==> config.mk <==
export PLATFORM = ihp-sg13g2
export DESIGN_NAME = nmr_scan_sched
export DESIGN_NICKNAME = d
export VERILOG_FILES = /design/src/rtl/nmr_sched_pkg.sv /design/src/rtl/nmr_dly_cnt.sv /design/src/rtl/nmr_scan_sched.sv
export SDC_FILE = /design/constraint.sdc
export NUM_CORES = 1
export LEC_CHECK = 0
export BUFFER_PORTS_ARGS = -buffer_cell sg13g2_buf_2
export CAP_MARGIN = 0
export CORE_MARGIN = 20
export CORE_UTILIZATION = 52
export CTS_CLUSTER_DIAMETER = 80
export DETAILED_ROUTE_END_ITERATION = 6
export PLACE_DENSITY_LB_ADDON = 0.15
export SLEW_MARGIN = 40
export SYNTH_ARGS = -nofsm -noshare
export SYNTH_HDL_FRONTEND = slang
export SYNTH_SLANG_ARGS = --single-unit
==> constraint.sdc <==
create_clock -name clk_i -period 5.8 [get_ports clk_i]
set_input_delay 1.45 -clock clk_i [delete_from_list [all_inputs] [get_ports clk_i]]
set_output_delay 1.45 -clock clk_i [all_outputs]
set_load 0.005 [all_outputs]
==> src/rtl/nmr_sched_pkg.sv <==
// nmr_sched_pkg: shared state type and default widths for the NMR scan scheduler
package nmr_sched_pkg;
  typedef enum logic [2:0] {IDLE, START, WAIT_DONE, TR_WAIT, DRAIN} sched_state_t;
  localparam int SCAN_WIDTH_DEF = 16;
  localparam int TR_WIDTH_DEF = 32;
  localparam int TO_WIDTH_DEF = 32;
endpackage

==> src/rtl/nmr_dly_cnt.sv <==
// nmr_dly_cnt: loadable down-counter that saturates at zero and flags it
module nmr_dly_cnt #(
  parameter int W = 32
) (
  input  logic         clk_i,
  input  logic         rst_i,
  input  logic         load_i,
  input  logic [W-1:0] val_i,
  output logic         zero_o
);
  logic [W-1:0] cnt_q;
  assign zero_o = cnt_q == '0;
  always_ff @(posedge clk_i or posedge rst_i) begin
    if (rst_i) cnt_q <= '0;
    else if (load_i) cnt_q <= val_i;
    else if (!zero_o) cnt_q <= cnt_q - 1'b1;
  end
endmodule

==> src/rtl/nmr_scan_sched.sv <==
// nmr_scan_sched: sequences repeated pulse-sequencer scans with TR delay, abort and watchdog
module nmr_scan_sched
  import nmr_sched_pkg::*;
#(
  parameter int SCAN_WIDTH = SCAN_WIDTH_DEF,
  parameter int TR_WIDTH = TR_WIDTH_DEF,
  parameter int TO_WIDTH = TO_WIDTH_DEF
) (
  input  logic                  clk_i,
  input  logic                  rst_i,
  input  logic                  run_i,
  input  logic                  abort_i,
  input  logic [SCAN_WIDTH-1:0] num_scans_i,
  input  logic [TR_WIDTH-1:0]   tr_dly_i,
  input  logic [TO_WIDTH-1:0]   timeout_i,
  output logic                  seq_start_o,
  input  logic                  seq_done_i,
  output logic [SCAN_WIDTH-1:0] scan_idx_o,
  output logic                  busy_o,
  output logic                  done_o,
  output logic                  err_timeout_o,
  output logic                  aborted_o
);
  sched_state_t state_q, state_d;
  logic [SCAN_WIDTH-1:0] num_q, idx_q, idx_d, idx_inc;
  logic [TR_WIDTH-1:0] tr_q, tr_val;
  logic [TO_WIDTH-1:0] to_q, wd_val;
  logic err_q, err_d, abt_q, abt_d, done_q, done_d, sd_prev_q;
  logic tr_load, wd_load, tr_zero, wd_zero, sd_rise, wd_exp;
  assign idx_inc = idx_q + 1'b1;
  assign tr_val = tr_q - 1'b1;
  assign wd_val = to_q - 1'b1;
  // a DONE level held across cycles is counted only on its rising edge
  assign sd_rise = seq_done_i && !sd_prev_q;
  assign wd_exp = (to_q != '0) && wd_zero;
  assign seq_start_o = state_q == START;
  assign busy_o = state_q != IDLE;
  assign scan_idx_o = idx_q;
  assign done_o = done_q;
  assign err_timeout_o = err_q;
  assign aborted_o = abt_q;
  nmr_dly_cnt #(.W(TR_WIDTH)) u_tr_cnt (
    .clk_i  (clk_i),
    .rst_i  (rst_i),
    .load_i (tr_load),
    .val_i  (tr_val),
    .zero_o (tr_zero)
  );
  nmr_dly_cnt #(.W(TO_WIDTH)) u_wd_cnt (
    .clk_i  (clk_i),
    .rst_i  (rst_i),
    .load_i (wd_load),
    .val_i  (wd_val),
    .zero_o (wd_zero)
  );
  always_comb begin
    state_d = state_q;
    idx_d = idx_q;
    err_d = err_q;
    abt_d = abt_q;
    done_d = 1'b0;
    tr_load = 1'b0;
    wd_load = 1'b0;
    unique case (state_q)
      IDLE: if (run_i) begin
        idx_d = '0;
        err_d = 1'b0;
        abt_d = 1'b0;
        done_d = num_scans_i == '0;
        state_d = num_scans_i == '0 ? IDLE : START;
      end
      START: begin
        wd_load = 1'b1;
        state_d = abort_i ? DRAIN : WAIT_DONE;
      end
      WAIT_DONE: if (sd_rise) begin
        idx_d = idx_inc;
        abt_d = abort_i;
        done_d = (idx_inc == num_q) || abort_i;
        tr_load = !done_d && tr_q != '0;
        state_d = done_d ? IDLE : (tr_q == '0 ? START : TR_WAIT);
      end else if (wd_exp) begin
        err_d = 1'b1;
        abt_d = abort_i;
        done_d = 1'b1;
        state_d = IDLE;
      end else if (abort_i) state_d = DRAIN;
      TR_WAIT: if (abort_i) begin
        abt_d = 1'b1;
        done_d = 1'b1;
        state_d = IDLE;
      end else if (tr_zero) state_d = START;
      DRAIN: if (sd_rise || wd_exp) begin
        abt_d = 1'b1;
        err_d = !sd_rise;
        done_d = 1'b1;
        state_d = IDLE;
      end
      default: state_d = IDLE;
    endcase
  end
  always_ff @(posedge clk_i or posedge rst_i) begin
    if (rst_i) begin
      state_q <= IDLE;
      num_q <= '0;
      tr_q <= '0;
      to_q <= '0;
      idx_q <= '0;
      err_q <= 1'b0;
      abt_q <= 1'b0;
      done_q <= 1'b0;
      sd_prev_q <= 1'b0;
    end else begin
      state_q <= state_d;
      idx_q <= idx_d;
      err_q <= err_d;
      abt_q <= abt_d;
      done_q <= done_d;
      sd_prev_q <= seq_done_i;
      if (state_q == IDLE && run_i) begin
        num_q <= num_scans_i;
        tr_q <= tr_dly_i;
        to_q <= timeout_i;
      end
    end
  end
endmodule

# After elaboration in Yosys (flattened, before gate mapping)
# Cells that the tools add are included.
# op_classes
n_mux	38
add_sub_neg	5
reduce_logical	24
eq_ne	16
# op_table
operator	count
two-way mux 32 bit	4
subtractor 32 x 1 -> 32 bit, second input constant	4
logical NOT 32 bit	3
nonzero test 32 bit	2
two-way mux 16 bit	2
one-hot mux 16 bit (2 select lines)	1
two-way mux 3 bit	8
two-way mux 1 bit	17
adder 16 x 1 -> 16 bit, second input constant	1
equality test 16 bit	1
logical NOT 16 bit	1
one-hot mux 3 bit (5 select lines)	1
!= test 2 bit, second input constant	7
AND reduction 5 bit	2
one-hot mux 1 bit (4 select lines)	2
equality test 3 x 2 -> 1 bit, second input constant	2
nonzero test 3 bit	2
logical AND 1 bit	4
two-way mux 2 bit	2
!= test 4 bit, second input constant	1
AND reduction 4 bit	1
nonzero test 4 bit	1
equality test 3 x 1 -> 1 bit, second input constant	1
equality test 3 bit, second input constant	1
9 further kinds	12
# word_totals
wordCells	94
inputBits	85
reg_bits	167

# Longest topological paths before layout
# Gate-level depths: netlist (run 1).
# depth
depth_word	8
mapped_depth	16
ltp_nobuf	10

# By module
# A second synthesis (run 1) with hierarchy kept.
# hier_totals
cells_unflattened	1002
area_unflattened_um2	17416.2
# by_module_without_submodules
mod	n_inst	seq_area_each_um2	cells_per_inst	area_per_inst_um2
nmr_scan_sched	1	5045.8	574	10470.9
nmr_dly_cnt	2	1567.6	214	3472.7

# Least setup slack after synthesis (run 1)
# OpenSTA, ideal clock, no wires.
# synth_timing
path_type	input-to-reg
from	input port seq_done_i
to	register u_tr_cnt.cnt_q[0]
stages	10
required_ps	5679
setup_time_ps	121
setup_slack_ps	3138
arrival_ps	2542
path_cell_list	nor2b_1 nand3_1 buf_1 nor3_1 and2_1 buf_4 buf_4 buf_2 mux2_1 nor2_1
# synth_between
elab_chain_cells	4
# synth_lines
item	line_no	text
start: declaration	nmr_scan_sched.sv:17	input logic seq_done_i,
logical AND 1 bit *	nmr_scan_sched.sv:34	assign sd_rise = seq_done_i && !sd_prev_q;
two-way mux 1 bit *	nmr_scan_sched.sv:76	WAIT_DONE: if (sd_rise) begin
two-way mux 1 bit *	nmr_scan_sched.sv:64	unique case (state_q)
!= test 2 bit (no source line) or two-way mux 32 bit (tied branches)	n/a	
end signal: assignment	nmr_dly_cnt.sv:15	else if (load_i) cnt_q <= val_i;
end signal: assignment	nmr_dly_cnt.sv:16	else if (!zero_o) cnt_q <= cnt_q - 1'b1;
end: declaration	nmr_dly_cnt.sv:11	logic [W-1:0] cnt_q;
# Mark *: on every way between the ends. The rest lies on a longest branch, timed or not.
# A chain may end at the register's enable or synchronous reset.

# Final worst setup path (run 1)
# layout_timing
from	input port seq_done_i
to	register u_tr_cnt.cnt_q[27]
# The elaborated chain is that of the path after synthesis.

==> flow_metrics.tcl, run 1 <==
set metrics [dict create \
    final_common_cell "dfrbpq_1" \
    reg2reg_to "u_tr_cnt.cnt_q[27]" \
    yosys.area.top_type "dfrbpq_1" \
    grt_max_degree 17 \
    vias 7374 \
    synth_area_um2 17100 \
    cp_data_arrival_time_ps 3320 \
    boundaryPins 106 \
    syn-num-nets 1072 \
    synth_area_per_cell_um2 17.4 \
    regToRegStartpoint "scan_idx_o[2]" \
    status "finished with violations" \
    ys_types 34 \
    r2r_slack_ps 2960 \
    whs_ps 304 \
    cts_tree "built" \
    final_max_slew_viol_count 0 \
    cts_setup_buffers 0 \
    die_w_um 222 \
    rows 47 \
    hold_end "u_wd_cnt.cnt_q[31]" \
    first_pass_iters 5 \
    peakVddDrop_uv 5040 \
    clockBufferDepth 3 \
    startpoint_type "primary input" \
    finalHoldViolations 0 \
    max_freq_mhz 326 \
    end_kind "flip-flop" \
    min-delay-start "u_wd_cnt.cnt_q[31]" \
    grt_antenna_before_repair 0 \
    fin_crit_sh_pct 52.8 \
    gr-total-overflow 0 \
    whs_path_depth 2 \
    maxCapViolCount 0 \
    cts.sinks 167 \
    synthFlopType "dfrbpq_1" \
    power_mw 4.87 \
    leakagePower_nw 909 \
    cts.clk_slew.worst_paths_ps 30 \
    rsz0062_at_grt "false" \
    dr.first_iter.drc_count 304 \
    nets 1241 \
    cts_buffers 49 \
    totalWireLength_mm 31.3 \
    wire_per_inst_um 27.0 \
    r2r_cells 12 \
    fin_cells 1161 \
    start_util_pct 53.3 \
    grtUsageTotal_pct 8.59 \
    area_delta_synth_final_pct 14.5 \
    fp.coreArea_um2 32100 \
    violations "max-fanout violations" \
    placed_cells 1105 \
    mostFrequentLayoutCells "dfrbpq_1 (167), mux2_1 (112), buf_2 (105)" \
    synthTopCellsByArea "dfrbpq_1 (48%), mux2_1 (12%), o21ai_1 (4.8%)" \
    place_congestion 0.525 \
    hp-class "flip-flop to flip-flop" \
    post-route-min-period_ps 3060 \
    tightest_slew_ps 585 \
    cts_resized 0 \
    clk_latency_ps 370 \
    setup_viol 0 \
    htreeDepth 5 \
    diodes 0 \
    cellPowerDensity_nw_per_um2 248 \
    dieArea_um2 49100 \
    clockRootBuffer "buf_8" \
    numPortBuffers 105 \
    dp_hpwl_mm 24.3 \
    setup_tns_ps 0 \
    ys_warn_count 1 \
    yosysSeqAreaShare_pct 47.7 \
    relSlewSlack_pct 76.7 \
    grt_pass1_wl_mm 49.7 \
    critPathKind "primary input to flip-flop" \
    drv_fanout 1 \
    holdBufCountCts 0 \
    synth_top_area_share_pct 47.7 \
    via_per_inst 6.35 \
    drtAntennaViolNets 0 \
    cp.required_ps 6050 \
    grt_pass1_vias 7744 \
    fin_worst_skew_ps 4.43 \
    drc 0 \
    final_layout_size_suffix_gt1_share_pct 14.5 \
    tapCellCount 0 \
    die_h_um 222 \
    critPathMaxFanout 7 \
    syn_inst 987 \
    ys_seq_elements 167 \
]
## report_power, final
| part | internal, mW | switching (mW) |
|---|---|---|
| logic | 0.611 | 0.521 |
| registers | 2.25 | 0.304 |
| clock network | 0.821 | 0.369 |
## state kept, by name (all words and copies together) (netlist names), 3 cells and up
| signal | cells |
|---|---|
| num_q | 16 |
| scan_idx_o | 16 |
| state_q | 3 |
| to_q | 32 |
| tr_q | 32 |
| u_tr_cnt.cnt_q | 32 |
| u_wd_cnt.cnt_q | 32 |
## cell usage after synthesis, types with 15 or more instances
| library cell | count |
|---|---|
| nand2_1 | 58 |
| mux2_1 | 112 |
| nand2b_1 | 19 |
| nand4_1 | 19 |
| a21o_1 | 15 |
| nor4_1 | 29 |
| buf_2 | 19 |
| a21oi_1 | 48 |
| nor2_1 | 80 |
| xor2_1 | 35 |
| buf_1 | 43 |
| nand3_1 | 31 |
| xnor2_1 | 42 |
| o21ai_1 | 91 |
| inv_1 | 24 |
| dfrbpq_1 | 167 |
| nor3_1 | 37 |
| nor2b_1 | 31 |
## final cells by class
cell class                      instances  area, um^2
Sequential cell                       167        8180
Inverter                               25         138
Clock inverter                          7        38.1
Fill cell                            1673       12500
Timing Repair Buffer                  188        1550
Clock buffer                           49        1500
Multi-Input combinational cell        725        8220
## logic make-up (layout without fill, tap and decap cells)
kind of cell	count (synthesis)	in the layout	share of synthesized area [%]
buffers and inverters	95	269	4.36
XOR/XNOR	77	77	6.52
AND/OR/NAND/NOR	373	373	20.4
AO/OA/AOI/OAI	163	163	9.12
multiplexers	112	112	11.9
flip-flops	167	167	47.7
## how the worst max path moves through the flow
| stage | startpoint | end | slack, ps |
|---|---|---|---|
| floorplan | rst_i | aborted_o | 1300 |
| global placement | seq_done_i | u_tr_cnt.cnt_q[27] | 2450 |
| detailed placement | seq_done_i | u_tr_cnt.cnt_q[27] | 2350 |
| CTS | seq_done_i | u_tr_cnt.cnt_q[27] | 2740 |
| global route | seq_done_i | u_tr_cnt.cnt_q[27] | 2550 |
| finish | seq_done_i | u_tr_cnt.cnt_q[27] | 2740 |
## worst max-delay path, stage by stage
cell and delay (ps):
buf_2 60, nor2b_1 130, nand3_1 290, nor3_1 190
and2_1 200, buf_1 160, buf_1 180, buf_1 220
mux2_1 240, nor3_1 110, a21o_1 90
## stage by stage
step | worst slack (ps) | area [um^2] | util, %
after floorplan | 1300 | 17100 | -
after global routing | 2550 | 19600 | 61.1
final | 2740 | 19600 | 61.1
after CTS | 2740 | 19600 | 61.1
after global placement | 2450 | 18100 | 56.3
after detailed placement | 2350 | 18100 | 56.3
## per-layer routing
| metal | track usage, % | wire [um] |
|---|---|---|
| Metal2 | 20.2 | 15800 |
| Metal3 | 14.6 | 14900 |
| Metal4 | 0.0724 | 550 |
| Metal5 | 0 | 3 |
(Power assumes the default switching activity.)
==> run 2: changes to the inputs <==
==> constraint.sdc (replaced) <==
create_clock -name clk_i -period 3.1 [get_ports clk_i]
set_input_delay 0.775 -clock clk_i [delete_from_list [all_inputs] [get_ports clk_i]]
set_output_delay 0.775 -clock clk_i [all_outputs]
set_load 0.005 [all_outputs]
==> flow_metrics.tcl, run 2 (synthesized netlist as in run 1, its figures left out) <==
set metrics [dict create \
    grt_pass1_wl_mm 49.6 \
    post-route-min-period_ps 2630 \
    cts_tree "built" \
    cp.required_ps 3350 \
    relSlewSlack_pct 81.9 \
    regToRegStartpoint "scan_idx_o[2]" \
    critPathMaxFanout 8 \
    cts_resized 0 \
    mostFrequentLayoutCells "dfrbpq_1 (167), mux2_1 (112), buf_2 (106)" \
    r2r_cells 13 \
    cellPowerDensity_nw_per_um2 465 \
    holdBufCountCts 0 \
    reg2reg_to "u_tr_cnt.cnt_q[27]" \
    cp_common_cell "buf_1" \
    fin_worst_skew_ps 6.67 \
    dp_hpwl_mm 24.5 \
    nets 1248 \
    final_common_cell "dfrbpq_1" \
    rsz0062_at_grt "false" \
    cts.clk_slew.worst_paths_ps 30 \
    hold_end "u_wd_cnt.cnt_q[31]" \
    clockBufferDepth 3 \
    fp.coreArea_um2 32100 \
    whs_ps 291 \
    cp_data_arrival_time_ps 2880 \
    dieArea_um2 49100 \
    cp_slowest_stage_delay_ps 360 \
    dr.first_iter.drc_count 290 \
    internal_power_mw 6.89 \
    totalWireLength_mm 31.7 \
    violations "max-fanout violations" \
    area_delta_synth_final_pct 14.9 \
    combPwrFrac_pct 23.2 \
    startpoint_type "flip-flop" \
    via_per_inst 6.37 \
    cts_setup_buffers 0 \
    final_max_slew_viol_count 0 \
    fillers 1663 \
    grt_pass1_vias 7802 \
    start_util_pct 53.3 \
    end_kind "flip-flop" \
    htreeDepth 5 \
    gr-total-overflow 0 \
    die_w_um 222 \
    setup_tns_ps 0 \
    r2r_slack_ps 470 \
    tightest_slew_ps 454 \
    diodes 0 \
    max_freq_mhz 380 \
    whs_path_depth 2 \
    min-delay-start "u_wd_cnt.cnt_q[31]" \
    drv_fanout 1 \
    cts_buffers 49 \
    grtUsageTotal_pct 8.64 \
    maxCapViolCount 0 \
    clockRootBuffer "buf_8" \
    numPortBuffers 105 \
    vias 7438 \
    setup_viol 0 \
    place_ws_ps 443 \
    final_layout_size_suffix_gt1_share_pct 14.6 \
    boundaryPins 106 \
    leakagePower_nw 903 \
    pwr-share-seq_pct 52.2 \
    cts.sinks 167 \
    crit_path_top_delay_cell "nor4_2" \
    die_h_um 222 \
    place_congestion 0.526 \
    grt_antenna_before_repair 0 \
    status "finished with violations" \
    finalHoldViolations 0 \
    first_pass_iters 5 \
    drtAntennaViolNets 0 \
    p_sw_mw 2.26 \
    critPathKind "flip-flop to flip-flop" \
    drc 0 \
    setup_slack_ps 469 \
    fin_crit_sh_pct 84.9 \
    clk_latency_ps 370 \
    grt_max_degree 17 \
    hp-class "flip-flop to flip-flop" \
    wire_per_inst_um 27.2 \
    rows 47 \
    clock_power_share_pct 24.5 \
    p_sw_share_pct 24.7 \
    tapCellCount 0 \
    crit_chain "nand4_1, nor4_2, or4_1, nand4_1, nand4_1, buf_1, and2_1, buf_1, buf_1, buf_1, mux2_1, nor3_1, a21o_1" \
    peakVddDrop_uv 8200 \
]
-- run 2: metrics by stage --
| stage | cell area [um^2] | util (%) | instances | power [mW] |
|---|---|---|---|---|
| 3_5_place_dp | 18200 | 56.5 | 1112 | 6.92 |
| 4_1_cts | 19700 | 61.3 | 1168 | 9.18 |
| 5_1_grt | 19700 | 61.3 | 1168 | 9.60 |
| 2_1_floorplan | 17100 | - | 987 | 6.36 |
| 6_report | 19700 | 61.3 | 1168 | 9.15 |
| 3_3_place_gp | 18200 | 56.5 | 1112 | 6.88 |
-- run 2: layout make-up --
type	count	area, um^2	area share (%)
clock buffer	49	1500	7.64
timing repair buffer	195	1610	8.20
clock inverter	7	38.1	0.193
inverter	25	140	0.709
multi-input combinational	725	8220	41.7
sequential	167	8180	41.5
-- run 2: power groups by stage --
stage	clock [mW]	sequential, mW	combinational, mW
after floorplan	0	4.59	1.77
after global placement	0	4.80	2.08
after detailed placement	0	4.81	2.11
after CTS	2.26	4.79	2.13
after global routing	2.36	4.88	2.35
final	2.24	4.78	2.13
-- run 2: routing by layer --
metal / routed length (um) / GRT usage (%) / vias up / part of all wire, %
Metal1: - / - / 3948 / -
Metal3: 15400 / 15.1 / 91 / 49
Metal2: 15800 / 20.0 / 3397 / 50
Metal5: 15 / 0 / - / 0.047
Metal4: 482 / 0 / 2 / 1.5
-- run 2: worst max-delay path, delay by kind of cell (launching register included) --
family	cells	cell delay, ps
simple gates	7	1260
compound gates	1	90
mux	1	210
buf+inv	4	700
flops	1	250
-- run 2: worst max path at each step --
stage                              from            endpoint  slack (ps)  cells past startpoint
after global placement       seq_done_i  u_tr_cnt.cnt_q[11]         560                     12
after floorplan                   rst_i           aborted_o         670                      1
after global routing      scan_idx_o[2]  u_tr_cnt.cnt_q[27]         220                     13
after detailed placement     seq_done_i  u_tr_cnt.cnt_q[21]         440                     11
after CTS                 scan_idx_o[2]  u_tr_cnt.cnt_q[21]         480                     13
final                     scan_idx_o[2]  u_tr_cnt.cnt_q[27]         470                     13
==> run 3: changes to the inputs <==
==> constraint.sdc (replaced) <==
create_clock -name clk_i -period 2.45 [get_ports clk_i]
set_input_delay 0.6125 -clock clk_i [delete_from_list [all_inputs] [get_ports clk_i]]
set_output_delay 0.6125 -clock clk_i [all_outputs]
set_load 0.005 [all_outputs]
==> flow_metrics.tcl, run 3 (synthesized netlist as in run 1, its figures left out) <==
set metrics [dict create \
    die_h_um 222 \
    via_per_inst 6.25 \
    violations "max-fanout violations" \
    post-route-min-period_ps 2220 \
    clock_power_share_pct 24.5 \
    cellPowerDensity_nw_per_um2 583 \
    grt_max_degree 17 \
    clockBufferDepth 3 \
    setup_viol 0 \
    fp.coreArea_um2 32100 \
    leakagePower_nw 906 \
    startpoint_type "flip-flop" \
    hp-class "flip-flop to flip-flop" \
    dieArea_um2 49100 \
    status "finished with violations" \
    internal_power_mw 8.73 \
    area_delta_synth_final_pct 15.7 \
    end_kind "flip-flop" \
    crit_path_top_delay_cell "nor4_2" \
    dpl_cell_area_um2 18300 \
    rsz0062_at_grt "false" \
    placed_cells 1127 \
    cts_buffers 49 \
    dp_hpwl_mm 24.8 \
    cp_slowest_stage_delay_ps 290 \
    grt_pass1_vias 7814 \
    tightest_slew_ps 481 \
    totalWireLength_mm 31.8 \
    die_w_um 222 \
    clockRootBuffer "buf_8" \
    fin_crit_sh_pct 90.7 \
    cp_data_arrival_time_ps 2470 \
    cts.sinks 167 \
    boundaryPins 106 \
    relSlewSlack_pct 80.8 \
    crit_family "simple AND/OR/NAND/NOR gates" \
    whs_ps 289 \
    dr.first_iter.drc_count 259 \
    wire_per_inst_um 26.9 \
    power_mw 11.6 \
    setup_tns_ps 0 \
    final_layout_size_suffix_gt1_share_pct 15.1 \
    rows 47 \
    drc 0 \
    peakVddDrop_uv 7470 \
    clk_latency_ps 370 \
    grtUsageTotal_pct 8.74 \
    p_sw_mw 2.84 \
    start_util_pct 53.3 \
    place_ws_ps 115 \
    p_sw_share_pct 24.5 \
    cts_resized 0 \
    cp_common_cell "nand4_1" \
    nets 1264 \
    setup_slack_ps 229 \
    vias 7395 \
    diodes 0 \
    crit_chain "nand4_1, buf_4, nor4_2, or4_1, nand4_1, nand4_1, and2_1, buf_2, buf_1, buf_1, nand3b_1, o21ai_1, nor2_1" \
    gr-total-overflow 0 \
    first_pass_iters 4 \
    finalHoldViolations 0 \
    final_max_slew_viol_count 0 \
    fin_worst_skew_ps 7.44 \
    finish.instance_area_um2 19800 \
    mostFrequentLayoutCells "dfrbpq_1 (167), mux2_1 (112), buf_2 (112)" \
    drtAntennaViolNets 0 \
    critPathBufInv 4 \
    fin_cells 1184 \
    combPwrFrac_pct 23.2 \
    fillers 1610 \
    maxCapViolCount 0 \
    cts.clk_slew.worst_paths_ps 30 \
    htreeDepth 5 \
    max_freq_mhz 450 \
    critPathKind "flip-flop to flip-flop" \
    grt_antenna_before_repair 0 \
    numPortBuffers 105 \
    critPathMaxFanout 8 \
    final_common_cell "dfrbpq_1" \
    pwr-share-seq_pct 52.3 \
    cp.required_ps 2700 \
    grt_pass1_wl_mm 50.2 \
    cts_tree "built" \
    place_congestion 0.525 \
    final_util_pct 61.7 \
    drv_fanout 1 \
    tapCellCount 0 \
]
[run 3: changes by cell type in the layout (fill, tap and decap cells not counted), sizes merged]
| cell | change |
|---|---|
| buf | +16 |
[run 3: power groups by stage]
stage / Combinational (mW) / Clock, mW / Sequential [mW]
detailed placement: 2.68 / 0 / 6.08
CTS: 2.69 / 2.87 / 6.06
floorplan: 2.24 / 0 / 5.81
global placement: 2.64 / 0 / 6.07
finish: 2.68 / 2.84 / 6.05
global route: 2.98 / 3.00 / 6.18
[run 3: cell type report]
| cell class | count | area (um^2) | area share [%] |
|---|---|---|---|
| Inverter | 25 | 140 | 0.704 |
| Sequential cell | 167 | 8180 | 41.2 |
| Timing Repair Buffer | 211 | 1770 | 8.90 |
| Clock inverter | 7 | 38.1 | 0.192 |
| Multi-Input combinational cell | 725 | 8220 | 41.4 |
| Clock buffer | 49 | 1500 | 7.58 |
[run 3: per-layer routing]
metal,wire [um],up-vias,GRT usage (%)
Metal2,16100,3334,20.4
Metal3,15200,81,15.1
Metal1,-,3980,-
Metal5,0,-,0
Metal4,487,0,0
[run 3: what timing repair did]
action / 4_1_cts / 5_1_grt
hold endpoints to repair: 0 / 0
setup endpoints to repair: 0 / 24
hold buffers: 0 / 0
setup buffers: 0 / 1
[run 3: path summary, 6_finish.rpt]
kind | startpoint | to | slack [ps] | depth (start not counted)
setup / recovery | scan_idx_o[2] | u_tr_cnt.cnt_q[14] | 230 | 13
hold / removal | u_wd_cnt.cnt_q[31] | u_wd_cnt.cnt_q[31] | 290 | 2
setup reg to reg | scan_idx_o[2] | u_tr_cnt.cnt_q[14] | 230 | 13
hold reg to reg | u_wd_cnt.cnt_q[31] | u_wd_cnt.cnt_q[31] | 290 | 2
max in group asynchronous | rst_i | u_tr_cnt.cnt_q[18] | 1240 | 5
min in group asynchronous | rst_i | u_tr_cnt.cnt_q[9] | 650 | 3
[run 3: worst register-to-register path, delay by kind of cell (launching register included)]
kind | cells | stage delay (ps)
buf+inv | 4 | 610
flops | 1 | 250
compound gates | 1 | 50
simple gates | 8 | 1180
